## src/rtl/fixed_decoder_order4.sv

```systemverilog
// Fixed order-4 LPC decoder: warm-up samples pass through, later beats are residuals added to the predictor.
// Optional feature: define FIXED_DEC_CHECKSUM_EN to add the oChecksum running-sum output.
module fixed_decoder_order4 #(
    parameter int unsigned SAMPLE_W = 16,
    parameter int unsigned COUNT_W  = 16
) (
    input  logic                iClock,
    input  logic                iReset,
    input  logic                iStart,
    input  logic [COUNT_W-1:0]  iBlockSize,
    input  logic                iValid,
    input  logic [SAMPLE_W-1:0] iResidual,
    output logic                oReady,
    output logic [SAMPLE_W-1:0] oSample,
    output logic                oValid,
    output logic                oDone
`ifdef FIXED_DEC_CHECKSUM_EN
    ,
    output logic [SAMPLE_W-1:0] oChecksum
`endif
);

    typedef enum logic [1:0] {
        IDLE   = 2'd0,
        WARMUP = 2'd1,
        DECODE = 2'd2
    } state_t;

    state_t              r_state;
    state_t              w_state_next;
    logic [COUNT_W-1:0]  r_size;
    logic [COUNT_W-1:0]  r_count;
    logic [SAMPLE_W-1:0] r_h1, r_h2, r_h3, r_h4;
    logic [SAMPLE_W-1:0] r_sample;
    logic                r_valid;
    logic                r_done;

    logic                w_start;
    logic                w_beat;
    logic                w_last;
    logic [COUNT_W-1:0]  w_count_inc;
    logic [SAMPLE_W-1:0] w_pred;
    logic [SAMPLE_W-1:0] w_new;

    assign oReady      = (r_state != IDLE);
    assign w_start     = iStart && (iBlockSize != '0);
    assign w_beat      = iValid && oReady && !iStart;
    assign w_count_inc = r_count + 1'b1;
    assign w_last      = (w_count_inc == r_size);

    // 4h1 - 6h2 + 4h3 - h4 + r, wrapping at SAMPLE_W bits to mirror the encoder exactly
    assign w_pred = (r_h1 << 2) - (r_h2 << 2) - (r_h2 << 1) + (r_h3 << 2) - r_h4 + iResidual;
    assign w_new  = (r_state == WARMUP) ? iResidual : w_pred;

    always_ff @(posedge iClock) begin
        if (!iReset) r_state <= IDLE;
        else         r_state <= w_state_next;
    end

    always_comb begin
        w_state_next = r_state;
        if (w_start) begin
            w_state_next = WARMUP;
        end else if (w_beat) begin
            case (r_state)
                WARMUP: begin
                    if (w_last)                         w_state_next = IDLE;
                    else if (r_count == COUNT_W'(3))    w_state_next = DECODE;
                end
                DECODE: begin
                    if (w_last) w_state_next = IDLE;
                end
                default: w_state_next = r_state;
            endcase
        end
    end

    always_ff @(posedge iClock) begin
        if (!iReset) begin
            r_size   <= '0;
            r_count  <= '0;
            r_h1     <= '0;
            r_h2     <= '0;
            r_h3     <= '0;
            r_h4     <= '0;
            r_sample <= '0;
            r_valid  <= 1'b0;
            r_done   <= 1'b0;
        end else begin
            r_valid <= 1'b0;
            r_done  <= 1'b0;
            if (w_start) begin
                r_size  <= iBlockSize;
                r_count <= '0;
                r_h1    <= '0;
                r_h2    <= '0;
                r_h3    <= '0;
                r_h4    <= '0;
            end else if (w_beat) begin
                r_sample <= w_new;
                r_valid  <= 1'b1;
                r_done   <= w_last;
                r_count  <= w_count_inc;
                r_h4     <= r_h3;
                r_h3     <= r_h2;
                r_h2     <= r_h1;
                r_h1     <= w_new;
            end
        end
    end

    assign oSample = r_sample;
    assign oValid  = r_valid;
    assign oDone   = r_done;

`ifdef FIXED_DEC_CHECKSUM_EN
    logic [SAMPLE_W-1:0] r_checksum;

    always_ff @(posedge iClock) begin
        if (!iReset)      r_checksum <= '0;
        else if (w_start) r_checksum <= '0;
        else if (w_beat)  r_checksum <= r_checksum + w_new;
    end

    assign oChecksum = r_checksum;
`endif

endmodule

```

## config.mk

```make
export PLATFORM = ihp-sg13g2
export DESIGN_NAME = fixed_decoder_order4
export DESIGN_NICKNAME = d
export VERILOG_FILES = /design/src/rtl/fixed_decoder_order4.sv
export SDC_FILE = /design/constraint.sdc
export NUM_CORES = 1
export LEC_CHECK = 0
export BUFFER_PORTS_ARGS = -buffer_cell sg13g2_buf_2
export CAP_MARGIN = 10
export CORE_MARGIN = 20
export CORE_UTILIZATION = 62
export DETAILED_ROUTE_END_ITERATION = 12
export HOLD_SLACK_MARGIN = 0.08
export PLACE_DENSITY = 0.94
export SETUP_SLACK_MARGIN = 0.02
export SYNTH_ARGS = -nofsm -noshare
export SYNTH_HDL_FRONTEND = slang
export SYNTH_SLANG_ARGS = --single-unit
```

## constraint.sdc

```tcl
create_clock -name iClock -period 3.16 [get_ports iClock]
set_input_delay 0.158 -clock iClock [delete_from_list [all_inputs] [get_ports iClock]]
set_output_delay 0.158 -clock iClock [all_outputs]
set_load 0.01 [all_outputs]
```

; ---- Word level (Yosys, flattened, before mapping)
; Cells that the tools add are included.
[op_classes]
add_sub_neg = 6
mul = 0
div = 0
n_lt_le_gt_ge = 0
n_eq_ne = 8
shifts = 0
muxes = 8
n_bitwise = 3
reduce_logical = 14
[ops]
columns = cell, count
row1 = subtractor 16 bit, 3
row2 = adder 16 bit, 2
row3 = adder 16 x 1 -> 16 bit (second input constant), 1
row4 = == test 16 bit, 1
row5 = == test 16 x 2 -> 1 bit (second input constant), 1
row6 = 2-to-1 mux 16 bit, 1
row7 = nonzero test 16 bit, 1
row8 = AND reduction 4 bit, 2
row9 = 2-to-1 mux 2 bit, 3
row10 = nonzero test 2 bit, 3
row11 = inequality test 4 x 3 -> 1 bit (second input constant), 1
row12 = case mux 2 bit (2 select lines), 1
row13 = logical AND 1 bit, 3
row14 = 2-to-1 mux 1 bit, 3
row15 = inequality test 3 x 2 -> 1 bit (second input constant), 1
row16 = inequality test 3 bit (second input constant), 1
row17 = NOT 1 bit, 3
row18 = nonzero test 3 bit, 1
row19 = OR reduction 3 bit, 1
row20 = == test 2 x 1 -> 1 bit (second input constant), 1
row21 = == test 2 bit (second input constant), 1
row22 = inequality test 2 bit (second input constant), 1
row23 = AND reduction 2 bit, 1
row24 = OR reduction 2 bit, 1
row25 = zero test 1 bit, 1
[totals]
register_bits = 116
latch_bits = 0
mem_bits_rw = 0
romBits = 0
in_bits = 36
output_inout_bits = 19
elab_cells = 50
n_memories = 0

; ---- Depth between registers and ports, before layout
; Gate-level depths: netlist (run 1).
[logic_depth]
word_depth = 6
mapped_depth = 16
depth_no_buf = 13

; ---- Worst setup path after synthesis (run 1)
; Ideal clock, no wire load.
[synth_path]
kind = register to register
start = reg r_h2[1]
end = reg r_sample[15], in the netlist oSample[15]
setup_ps = 124
arrival_ps = 2262
path_slack_ps = 773
stages_incl_launch_ff = 16
n_path_buf = 2
synth_period_minus_slack_ps = 2387
path_cell_list = dfrbpq_1 -> buf_16 -> xor2_1 -> xnor2_1 -> o21ai_1 -> a221oi_1 -> xor2_1 -> nand4_1 -> a221oi_1 -> o21ai_1 -> a21o_1 -> a221oi_1 -> buf_4 -> or4_2 -> and4_1 -> nor4_1
[synth_via]
elab_chain_len = 6
[synth_rtl]
columns = item, line
row1 = start: declaration, 33  ; logic [SAMPLE_W-1:0] r_h1, r_h2, r_h3, r_h4;
row2 = start signal: assignment, 106  ; r_h2 <= r_h1;
row3 = subtractor 16 bit, 52  ; assign w_pred = (r_h1 << 2) - (r_h2 << 2) - (r_h2 << 1) + (r_h3 << 2) - r_h4 + iResidual;
row4 = subtractor 16 bit (*), 52
row5 = adder 16 bit (*), 52
row6 = subtractor 16 bit (*), 52
row7 = adder 16 bit (*), 52
row8 = 2-to-1 mux 16 bit (*), 53  ; assign w_new = (r_state == WARMUP) ? iResidual : w_pred;
row9 = end signal: assignment, 100  ; r_sample <= w_new;
row10 = end: declaration, 34  ; logic [SAMPLE_W-1:0] r_sample;
; Every way passes the cells marked *; elsewhere a longest branch is shown, timed or not.
; A chain may end at the register's enable or synchronous reset.

; ---- Worst setup path in the final report (run 1)
[layout_path]
start = reg r_h4[2]
end = reg r_sample[15], in the netlist oSample[15]
[layout_via]
elab_chain_len = 3
[layout_rtl]
columns = item, line
row1 = start: declaration, 33
row2 = start signal: assignment, 104  ; r_h4 <= r_h3;
row3 = subtractor 16 bit, 52
row4 = adder 16 bit, 52
row5 = 2-to-1 mux 16 bit, 53
; No other way between the ends.

==> metrics.yaml, run 1 <==
sw_frac_of_total_pct: 18.68
wl_mm: 32.19
routabilityCongestion: 0.5188
comb_power_share_pct: 8.1
tightest_slew_ns: 0.3792
timing.rr.end: "oSample[15]$_SDFFE_PN0P_"
p_per_area_mw_per_mm2: 244.9
power_leakage_nw: 512.9
io_pins: 55
layout-drive-gt1-share_pct: 8.383
violations: "fanout limit"
fanout_violations: 1
rr_startpoint: "r_h4[2]$_SDFFE_PP0P_"
finalPower_mw: 4.528
r2r_cells: 14
track_usage_pct: 10.95
endpoint_kind: "flop"
path_clk_slew_ns: 0.03
rows: 41
cts_buffers: 49
min_period_ns: 3.005
p_int_mw: 3.682
status: "finished, violations left"
ys_ff_latch: 116
first_iter_violations: 654
die_h_um: 198.2
drc: 0
ys_types: 34
finClkSkew_ns: 0.006873
grt-ovfl-total: 0
p_switching_uw: 846.0
diodes: 0
wl_per_cell_um: 23.88
syn_area_mm2: 0.01552
synth_top_area_share_pct: 36.61
power.sequential.fraction_pct: 45.0
critical_path_class: "flop to flop"
die_w_um: 198.2
die_area_mm2: 0.03930
vias_per_cell: 6.283
initial_utilization_pct: 63.43
cts_tree: "built"
worst_hold_startpoint: "iResidual[12]"
slew_headroom_pct: 84.88
setup_violations: 0
holdPathEnd: "oSample[12]$_SDFFE_PN0P_"
clock_latency_ns: 0.37
cp_max_fo: 6
hold_depth: 3
antenna_found_initial: 0
worstPathArrival_ns: 3.21
required_ns: 3.37
postCtsResizedCells: 0
hpwlAfterDp_mm: 22.58
num_vias: 8470
hold_ws_ns: 0.1142
hp-class: "input port to flop"
first_pass_iters: 5
portBuffers: 54
cts.sinks: 116
synth.area.top_cells: "dfrbpq_1, xnor2_1, nand2_1"
drv_slew: 0
ys.warnings.count: 1
synth_top_flop_cell: "dfrbpq_1"
synth_cells: 1109
clockBufferDepth: 3
avgSynthCellArea_um2: 14.00
grt_pass1_wl_mm: 50.82
antenna_left: 0
yosys.area.top_type: "dfrbpq_1"
tap_cells: 0
clock.fmax_mhz: 332.8
fin_crit_sh_pct: 95.08
nets: 1374
core-area_mm2: 0.02447
hold_viol_final: 0
cap_violations: 0
syn_to_final_growth_pct: 19.09
grt_max_degree: 17
synth_common_cells: "nand2_1, a21oi_1, dfrbpq_1, nor2_1, xnor2_1"
grt_pass1_vias: 7910
startpoint_type: "flop"
yosysSeqAreaShare_pct: 36.61
yosysMostFrequentCell: "nand2_1"
r2r_slack_ns: 0.16
htree_levels: 5
ir_drop_mv: 4.979
p_clk_share_pct: 46.9
clockRootBuffer: "buf_8"
[sequential cells by signal, summed over array words and instances (netlist names)]
name and flops:
r_state 2, r_h1 16, r_h2 16, oDone 1, oValid 1, r_h3 16, r_size 16, r_h4 16
oSample 16, r_count 16
[cell families (layout without fill, tap and decap cells)]
| logic type | Yosys count | in the layout | synth area share [%] |
|---|---|---|---|
| simple gates | 440 | 440 | 23.32 |
| compound gates | 270 | 270 | 17.14 |
| xor+xnor | 147 | 147 | 13.75 |
| flops | 116 | 116 | 36.61 |
| buf+inv | 108 | 232 | 5.961 |
| mux | 27 | 27 | 3.179 |
| other cells | 1 | 116 | 0.04675 |
[area by class of cell]
class | count | area [um^2]
Multi-Input combinational cell | 884 | 8909
Clock buffer | 49 | 1504
Timing Repair Buffer | 143 | 1332
Inverter | 28 | 152.4
Tie cell | 116 | 841.9
Sequential cell | 116 | 5683
Fill cell | 984 | 5988
Clock inverter | 12 | 65.32
[placed cells by master, fill, tap and decap left out, types with 15 or more instances in the layout]
cell type / Yosys / routed
buf_1: 66 / 65
a21oi_1: 123 / 123
a221oi_1: 16 / 16
nand3_1: 18 / 18
nand2b_1: 32 / 32
buf_16: 2 / 16
o21ai_1: 93 / 93
and2_1: 27 / 27
or2_1: 16 / 16
xor2_1: 38 / 38
buf_8: 5 / 33
nand2_1: 164 / 164
tiehi: 1 / 116
a21o_1: 25 / 25
nor3_1: 15 / 15
inv_1: 28 / 40
buf_2: 3 / 57
nor2b_1: 18 / 18
dfrbpq_1: 116 / 116
dlygate4sd3_1: 0 / 21
nor2_1: 109 / 109
nor4_1: 17 / 17
mux2_1: 25 / 25
xnor2_1: 109 / 109
[how the worst max path moves through the flow]
stage / from / end / slack (ns) / cells after the start
finish: r_h4[2]$_SDFFE_PP0P_ / oSample[15]$_SDFFE_PN0P_ / 0.16 / 14
global route: r_h4[2]$_SDFFE_PP0P_ / r_h1[13]$_SDFFE_PP0P_ / -0.03 / 15
CTS: r_h4[2]$_SDFFE_PP0P_ / oSample[15]$_SDFFE_PN0P_ / 0.12 / 13
detailed placement: r_h4[2]$_SDFFE_PP0P_ / oSample[15]$_SDFFE_PN0P_ / 0.18 / 13
global placement: r_h4[2]$_SDFFE_PP0P_ / r_h1[15]$_SDFFE_PP0P_ / 0.39 / 13
floorplan: r_h2[1]$_SDFFE_PP0P_ / oSample[15]$_SDFFE_PN0P_ / 0.77 / 15
[power groups by stage]
| stage | registers (mW) | clock network, mW | logic, mW |
|---|---|---|---|
| finish | 2.04 | 2.12 | 0.369 |
| detailed placement | 2.05 | 0 | 0.332 |
| floorplan | 2.05 | 0 | 0.251 |
| global route | 2.04 | 2.22 | 0.403 |
| CTS | 2.04 | 2.13 | 0.353 |
| global placement | 2.05 | 0 | 0.320 |
[critical path, stage by stage (launching register included)]
cell,delay [ns]
dfrbpq_1,0.26
xor2_1,0.20
xnor2_1,0.21
o21ai_1,0.15
a221oi_1,0.21
xor2_1,0.24
nand4_1,0.23
a221oi_1,0.27
o21ai_1,0.21
a21o_1,0.16
a221oi_1,0.16
buf_2,0.14
or4_2,0.13
a21oi_2,0.08
nor4_1,0.19
[timing repair]
item / 4_1_cts / 5_1_grt
hold endpoints to repair: 25 / 0
hold buffers: 21 / 0
setup buffers: 0 / 4
endpoints found under the setup margin: 0 / 8
[routing by layer]
metal	global-route usage [%]	routed length, um
Metal5	0	18
Metal4	0.6160	3227
Metal2	30.38	16570
Metal3	14.74	12380
[stage by stage]
step	util (%)	area (um^2)	setup slack [ns]	TNS (ns)	cells
CTS	75.39	18450	0.1167	0	1344
global placement	67.58	16540	0.3930	0	1262
detailed placement	67.58	16540	0.1767	0	1262
global route	75.54	18490	-0.03413	-0.05518	1348
finish	75.54	18490	0.1554	0	1348
floorplan	-	16360	0.7734	0	1224
Power figures use the tool's default switching activity.
==> run 2, diff against run 1 <==
- ABC_AREA: not set -> 1
- CORE_UTILIZATION: 62 -> 61
- PLACE_DENSITY: 0.94 -> 0.93
==> run 2 against run 1 <==
Compared with the run above:
- die area down 6.8%
- first-iteration DRC count down 24%
- the run still ends with fanout limit unresolved
- worst setup slack better by 0.27 ns
- clock power about the same
==> metrics.yaml, run 2 <==
status: "finished, violations left"
violations: "fanout limit"
avgSynthCellArea_um2: 13.74  # -1.8%
cts_buffers: 49  # unchanged
clock.fmax_mhz: 365.5  # +9.8%
yosys.area.top_type: "dfrbpq_1"
cp_max_fo: 4  # -2
hp-class: "input port to flop"
wl_metal4_mm: 2.105  # -35%
synth_top_flop_cell: "dfrbpq_1"
grt-ovfl-total: 0  # unchanged
tns_ns: 0  # unchanged
yosysMostFrequentCell: "nand2_1"
fillers: 889  # -9.7%
hpwlAfterDp_mm: 18.96  # -16%
startpoint_type: "flop"
grt_max_degree: 17  # unchanged
rows: 39  # -4.9%
track_usage_pct: 10.35  # -0.60 points
crit_buf_inv: 9  # +8
ys_types: 31  # -8.8%
cts_tree: "built"
syn_to_final_growth_pct: 22.12
setup_violations: 0  # unchanged
wl_per_cell_um: 21.66  # -9.3%
clockRootBuffer: "buf_8"
crit_top_cell: "nor2_2"
wl_metal2_mm: 15.09  # -8.9%
worstPathArrival_ns: 2.97  # -0.24 ns
antenna_found_initial: 0  # unchanged
ir_drop_mv: 14.71  # +200%
diodes: 0  # unchanged
synth_xor_area_share_pct: 13.71  # -0.036 points
synth_top_area_share_pct: 40.66  # +4.1 points
synth_comb_area_leader: "simple AND/OR/NAND/NOR gates"
cts.sinks: 116  # unchanged
critical_path_class: "flop to flop"
required_ns: 3.40  # +0.03 ns
wl_metal3_mm: 10.25  # -17%
critical-path-top-delay-family: "simple AND/OR/NAND/NOR gates"
rsz0062_at_grt: "false"
grt_pass1_wl_mm: 44.44  # -13%
final_cell_mix: "nand2_1, a21oi_1, dfrbpq_1, tiehi, inv_1"
num_vias: 7222  # -15%
ys_ff_latch: 116  # unchanged
nets: 1293  # -5.9%
clockBufferDepth: 3  # unchanged
routabilityCongestion: 0.5281  # +1.8%
portBuffers: 54  # unchanged
finClkSkew_ns: 0.005849  # -0.001024 ns
antenna_left: 0  # unchanged
drc: 0  # unchanged
vias_per_cell: 5.700  # -9.3%
power_leakage_nw: 453.5  # -12%
first_iter_violations: 499  # -24%
wl_mm: 27.45  # -15%
min_period_ns: 2.736  # -0.2687 ns
p_per_area_mw_per_mm2: 259.3  # +5.9%
final_common_cell: "nand2_1"
die_area_mm2: 0.03662  # -6.8%
first_pass_iters: 5  # unchanged
cp_slowest_cell: "dfrbpq_1"
yosysSeqAreaShare_pct: 40.66  # +4.1 points
endpoint_kind: "flop"
fanout_violations: 1  # unchanged
layout-drive-gt1-share_pct: 12.94  # +4.6 points
core-area_mm2: 0.02229  # -8.9%
tap_cells: 0  # unchanged
synth.area.mux_share_pct: 0  # -3.2 points
path_clk_slew_ns: 0.02  # about the same
slew_headroom_pct: 86.70  # +1.8 points
io_pins: 55  # unchanged
synth_cells: 1017  # -8.3%
fin_crit_sh_pct: 86.58  # -8.5 points
postCtsResizedCells: 0  # unchanged
die_h_um: 191.4  # -3.5%
synth_common_cells: "nand2_1, a21oi_1, dfrbpq_1, inv_1, xnor2_1"
final_util_pct: 76.57  # +1.0 points
syn_area_mm2: 0.01398  # -10%
hold_viol_final: 0  # unchanged
initial_utilization_pct: 62.70  # -0.73 points
synth_simple_gate_area_share_pct: 22.76  # -0.56 points
cap_violations: 0  # unchanged
clock_latency_ns: 0.36  # about the same
htree_levels: 5  # unchanged
tightest_slew_ns: 0.3334  # -0.04581 ns
cpPeakStageDelay_ns: 0.24  # -0.03 ns
ys.warnings.count: 1  # unchanged
drv_slew: 0  # unchanged
synth.area.top_cells: "dfrbpq_1, a21oi_1, nand2_1"
die_w_um: 191.4  # -3.5%
grt_pass1_vias: 7063  # -11%
synth_compound_area_share_pct: 14.92  # -2.2 points
run 2: changes by cell type after synthesis, sizes merged, moves of 15 or more:
cell / delta
a21o: -24
a21oi: +44
a221oi: -16
and2: -26
buf: -28
inv: +78
mux2: -27
nand2: +66
nand2b: -15
nor2: -53
o21ai: -37
xnor2: -29
run 2: tightest hold or removal path, cell delays in order:
cell     delay, ns
buf_2         0.06
inv_1         0.04
a21oi_1       0.06
o21ai_1       0.06
a21oi_1       0.06
run 2: cell families after synthesis:
family / after synthesis
AOI/OAI and AO/OA: 227
DFF: 116
xor gates and xnor gates: 132
and+or+nand+nor: 383
buffers and inverters: 158
other: 1
run 2: routing by layer:
layer / vias up / track usage [%] / share of wire, %
Metal1: 3706 / - / -
Metal2: 3203 / 28.65 / 55
Metal3: 313 / 13.79 / 37
Metal4: 0 / 0.8113 / 7.7
Metal5: - / 0 / 0
run 2: timing repair:
item,in CTS,in global routing
hold buffers,20,0
setup buffers,0,0
endpoints found under the setup margin,0,0
hold endpoints to repair,17,0
run 2: per-stage QoR:
stage	setup WS [ns]	instance area, um^2	hold WS, ns	power [mW]	std cells
floorplan	0.9461	14810	0.2728	2.243	1132
global placement	0.7089	15170	0.2846	2.303	1186
detailed placement	0.5631	15170	0.2957	2.313	1186
CTS	0.4717	17070	0.09469	4.434	1267
global route	0.1575	17070	0.09762	4.552	1267
finish	0.4241	17070	0.1193	4.427	1267
run 2: area by class of cell:
| type | instances | area, um^2 | area share [%] |
|---|---|---|---|
| multi-input cells | 742 | 7181 | 42.07 |
| flip-flops and latches | 116 | 5683 | 33.29 |
| clock buffers | 49 | 1504 | 8.813 |
| repair buffers | 126 | 1194 | 6.995 |
| tie cells | 116 | 841.9 | 4.932 |
| inverters | 106 | 598.8 | 3.508 |
| clock inverters | 12 | 65.32 | 0.3827 |
run 2: worst paths after layout:
| check | start | to | slack [ns] | cells past startpoint |
|---|---|---|---|---|
| setup reg to reg | r_count[0]$_SDFFE_PP0P_ | r_state[1]$_SDFFE_PP0P_ | 0.42 | 30 |
| setup / recovery | r_count[0]$_SDFFE_PP0P_ | r_state[1]$_SDFFE_PP0P_ | 0.42 | 30 |
| hold reg to reg | oSample[6]$_SDFFE_PN0P_ | oSample[6]$_SDFFE_PN0P_ | 0.30 | 2 |
| hold / removal | iResidual[8] | r_h1[8]$_SDFFE_PP0P_ | 0.12 | 5 |
run 2: report_power, final:
part	switching, mW	internal (mW)
registers	0.0119	2.02
clock network	0.590	1.51
logic	0.179	0.113
total	0.781	3.64
==> run 3, diff against run 2 <==
- CELL_PAD_IN_SITES_DETAIL_PLACEMENT: not set -> 1
- CELL_PAD_IN_SITES_GLOBAL_PLACEMENT: not set -> 2
- CORE_UTILIZATION: 61 -> 42
- PLACE_DENSITY: 0.93 -> 0.95
- clock period: 3.16 -> 3.48 ns (I/O delays scaled with it)
==> run 3 against run 2 <==
Compared with the run above:
- the flow still finishes with violations (fanout limit)
- global-route usage is 2.6 points lower
- non-clock buffer count is 2 lower
- sequential cell count stayed put
- routed wire length is 0.87% higher
- clock power is 9% lower
- utilization is 24 points lower
- combinational power is 9.6% lower
- via count is 7.5% lower
- critical path type unchanged
- critical endpoint is now oSample[12]$_SDFFE_PN0P_
- largest cell class unchanged
==> metrics.yaml, run 3 (synthesis gave the netlist of run 2 again) <==
critical_path_class: "flop to flop"
clock.fmax_mhz: 372.1  # +1.8%
r2r_cells: 22  # -27%
worstPathArrival_ns: 2.92  # -0.05 ns
worst_hold_startpoint: "iStart"
power_leakage_nw: 911.2  # +100%
placed_area_mm2: 0.01517  # unchanged
tightest_slew_ns: 0.2961  # -0.03730 ns
cap_violations: 0  # unchanged
first_iter_violations: 199  # -60%
r2r_slack_ns: 0.79  # +0.37 ns
cpPeakStageDelay_ns: 0.28  # +0.04 ns
track_usage_pct: 7.701  # -2.6 points
dp_slack_ns: 0.8461  # +0.2830 ns
syn_to_final_growth_pct: 21.89
hpwlAfterDp_mm: 21.31  # +12%
timing.rr.end: "oSample[12]$_SDFFE_PN0P_"
final_cell_mix: "nand2_1, a21oi_1, dfrbpq_1, tiehi, inv_1"
clock_latency_ns: 0.37  # about the same
vias_per_cell: 5.282  # -7.3%
holdPathEnd: "r_size[4]$_SDFFE_PN0P_"
cts_tree: "built"
die_w_um: 222.4  # +16%
antenna_found_initial: 0  # unchanged
antenna_left: 0  # unchanged
finClkSkew_ns: 0.007206  # +0.001357 ns
hold_viol_final: 0  # unchanged
path_clk_slew_ns: 0.02  # about the same
drc: 0  # unchanged
p_per_area_mw_per_mm2: 236.3  # -8.9%
cp_max_fo: 7  # +3
htree_levels: 5  # unchanged
die_area_mm2: 0.04947  # +35%
min_period_ns: 2.688  # -0.04814 ns
status: "finished, violations left"
path_cells: "xnor2_1 > xnor2_1 > xor2_1 > nand2_2 > nor2b_1 > xnor2_1 > nor2b_1 > a21oi_1 > o21ai_1 > nand2_2 > nand2_2 > nand2_2 > nand2_2 > nand2_2 > nand2_2 > nand2_2 > nand3_1 > nand3_1 > nand2_2 > xnor2_1 > o21ai_1 > a21oi_1"
first_pass_iters: 4  # -1
worst_slack_ns: 0.7922  # +0.3681 ns
final_util_pct: 52.71  # -24 points
fanout_violations: 1  # unchanged
die_h_um: 222.4  # +16%
place_inst: 1186  # unchanged
tns_ns: 0  # unchanged
wl_mm: 27.69  # +0.87%
ir_drop_mv: 4.761  # -68%
hp-class: "input port to flop"
clockRootBuffer: "buf_8"
cts_setup_buffers: 0  # unchanged
slew_headroom_pct: 88.19  # +1.5 points
rsz0062_at_grt: "false"
core-area_mm2: 0.03232  # +45%
crit_top_cell: "nand2_2"
io_pins: 55  # unchanged
layout-drive-gt1-share_pct: 12.96  # +0.020 points
startpoint_type: "flop"
grt_max_degree: 17  # unchanged
fin_cells: 1265  # -0.16%
drv_slew: 0  # unchanged
cts.sinks: 116  # unchanged
tap_cells: 0  # unchanged
wl_per_cell_um: 21.89  # +1.0%
setup_violations: 0  # unchanged
clockBufferDepth: 3  # unchanged
portBuffers: 54  # unchanged
fillers: 2326  # +160%
final_common_cell: "nand2_1"
required_ns: 3.71  # +0.31 ns
design_area_mm2: 0.01704  # -0.19%
rows: 47  # +21%
endpoint_kind: "flop"
cp_slowest_cell: "dfrbpq_1"
rr_startpoint: "r_h2[0]$_SDFFE_PP0P_"
grt_pass1_vias: 7220  # +2.2%
cts_buffers: 49  # unchanged
fin_crit_sh_pct: 77.23  # -9.3 points
violations: "fanout limit"
grt_pass1_wl_mm: 44.79  # +0.79%
routabilityCongestion: 0.5103  # -3.4%
initial_utilization_pct: 43.24  # -19 points
nets: 1291  # -0.15%
grt-ovfl-total: 0  # unchanged
diodes: 0  # unchanged
hold_depth: 3  # -2
num_vias: 6682  # -7.5%
-- run 3: cell count changes in the layout (fill, tap and decap cells not counted), sizes merged --
cell,delta
dlygate4sd3,-2
-- run 3: worst max-delay path, delay by kind of cell, from the launching register on --
kind	cells	cell delay [ns]
AOI/OAI and AO/OA	4	0.69
xor gates and xnor gates	5	0.69
DFF	1	0.28
and+or+nand+nor	13	0.91
-- run 3: final cells by class --
| cell class | count | area [um^2] | area share [%] |
|---|---|---|---|
| Sequential cell | 116 | 5683 | 33.36 |
| Clock inverter | 12 | 65.32 | 0.3834 |
| Multi-Input combinational cell | 742 | 7181 | 42.16 |
| Inverter | 106 | 598.8 | 3.515 |
| Timing Repair Buffer | 124 | 1161 | 6.817 |
| Clock buffer | 49 | 1504 | 8.829 |
| Tie cell | 116 | 841.9 | 4.942 |
-- run 3: worst max path at each step --
stage | startpoint | to | slack (ns)
global route | r_h2[0]$_SDFFE_PP0P_ | r_h1[12]$_SDFFE_PP0P_ | 0.50
finish | r_h2[0]$_SDFFE_PP0P_ | oSample[12]$_SDFFE_PN0P_ | 0.79
floorplan | r_h2[3]$_SDFFE_PP0P_ | r_h1[15]$_SDFFE_PP0P_ | 1.27
CTS | r_h2[0]$_SDFFE_PP0P_ | oSample[12]$_SDFFE_PN0P_ | 0.79
global placement | r_h2[0]$_SDFFE_PP0P_ | r_h1[12]$_SDFFE_PP0P_ | 0.93
detailed placement | r_h2[0]$_SDFFE_PP0P_ | oSample[12]$_SDFFE_PN0P_ | 0.85
-- run 3: timing repair --
item,CTS,global route
endpoints found under the hold margin,21,0
gates resized for setup,0,0
hold buffers,18,0
-- run 3: per-stage QoR --
step	hold WS, ns	power (mW)
final	0.1147	4.025
after global routing	0.1082	4.161
after CTS	0.09095	4.046
after detailed placement	0.2892	2.110
after global placement	0.2865	2.103
after floorplan	0.2728	2.037
-- run 3: where the power goes --
part           switching [mW]  internal, mW
logic                   0.163         0.101
registers             0.00989          1.84
clock network           0.543          1.37
-- run 3: per-layer routing --
layer   up-vias  track usage (%)  wire length, um
Metal5        -                0                0
Metal3       50            11.46            11300
Metal4        0          0.04481              363
Metal2     2927            20.26            16020
Metal1     3705                -                -
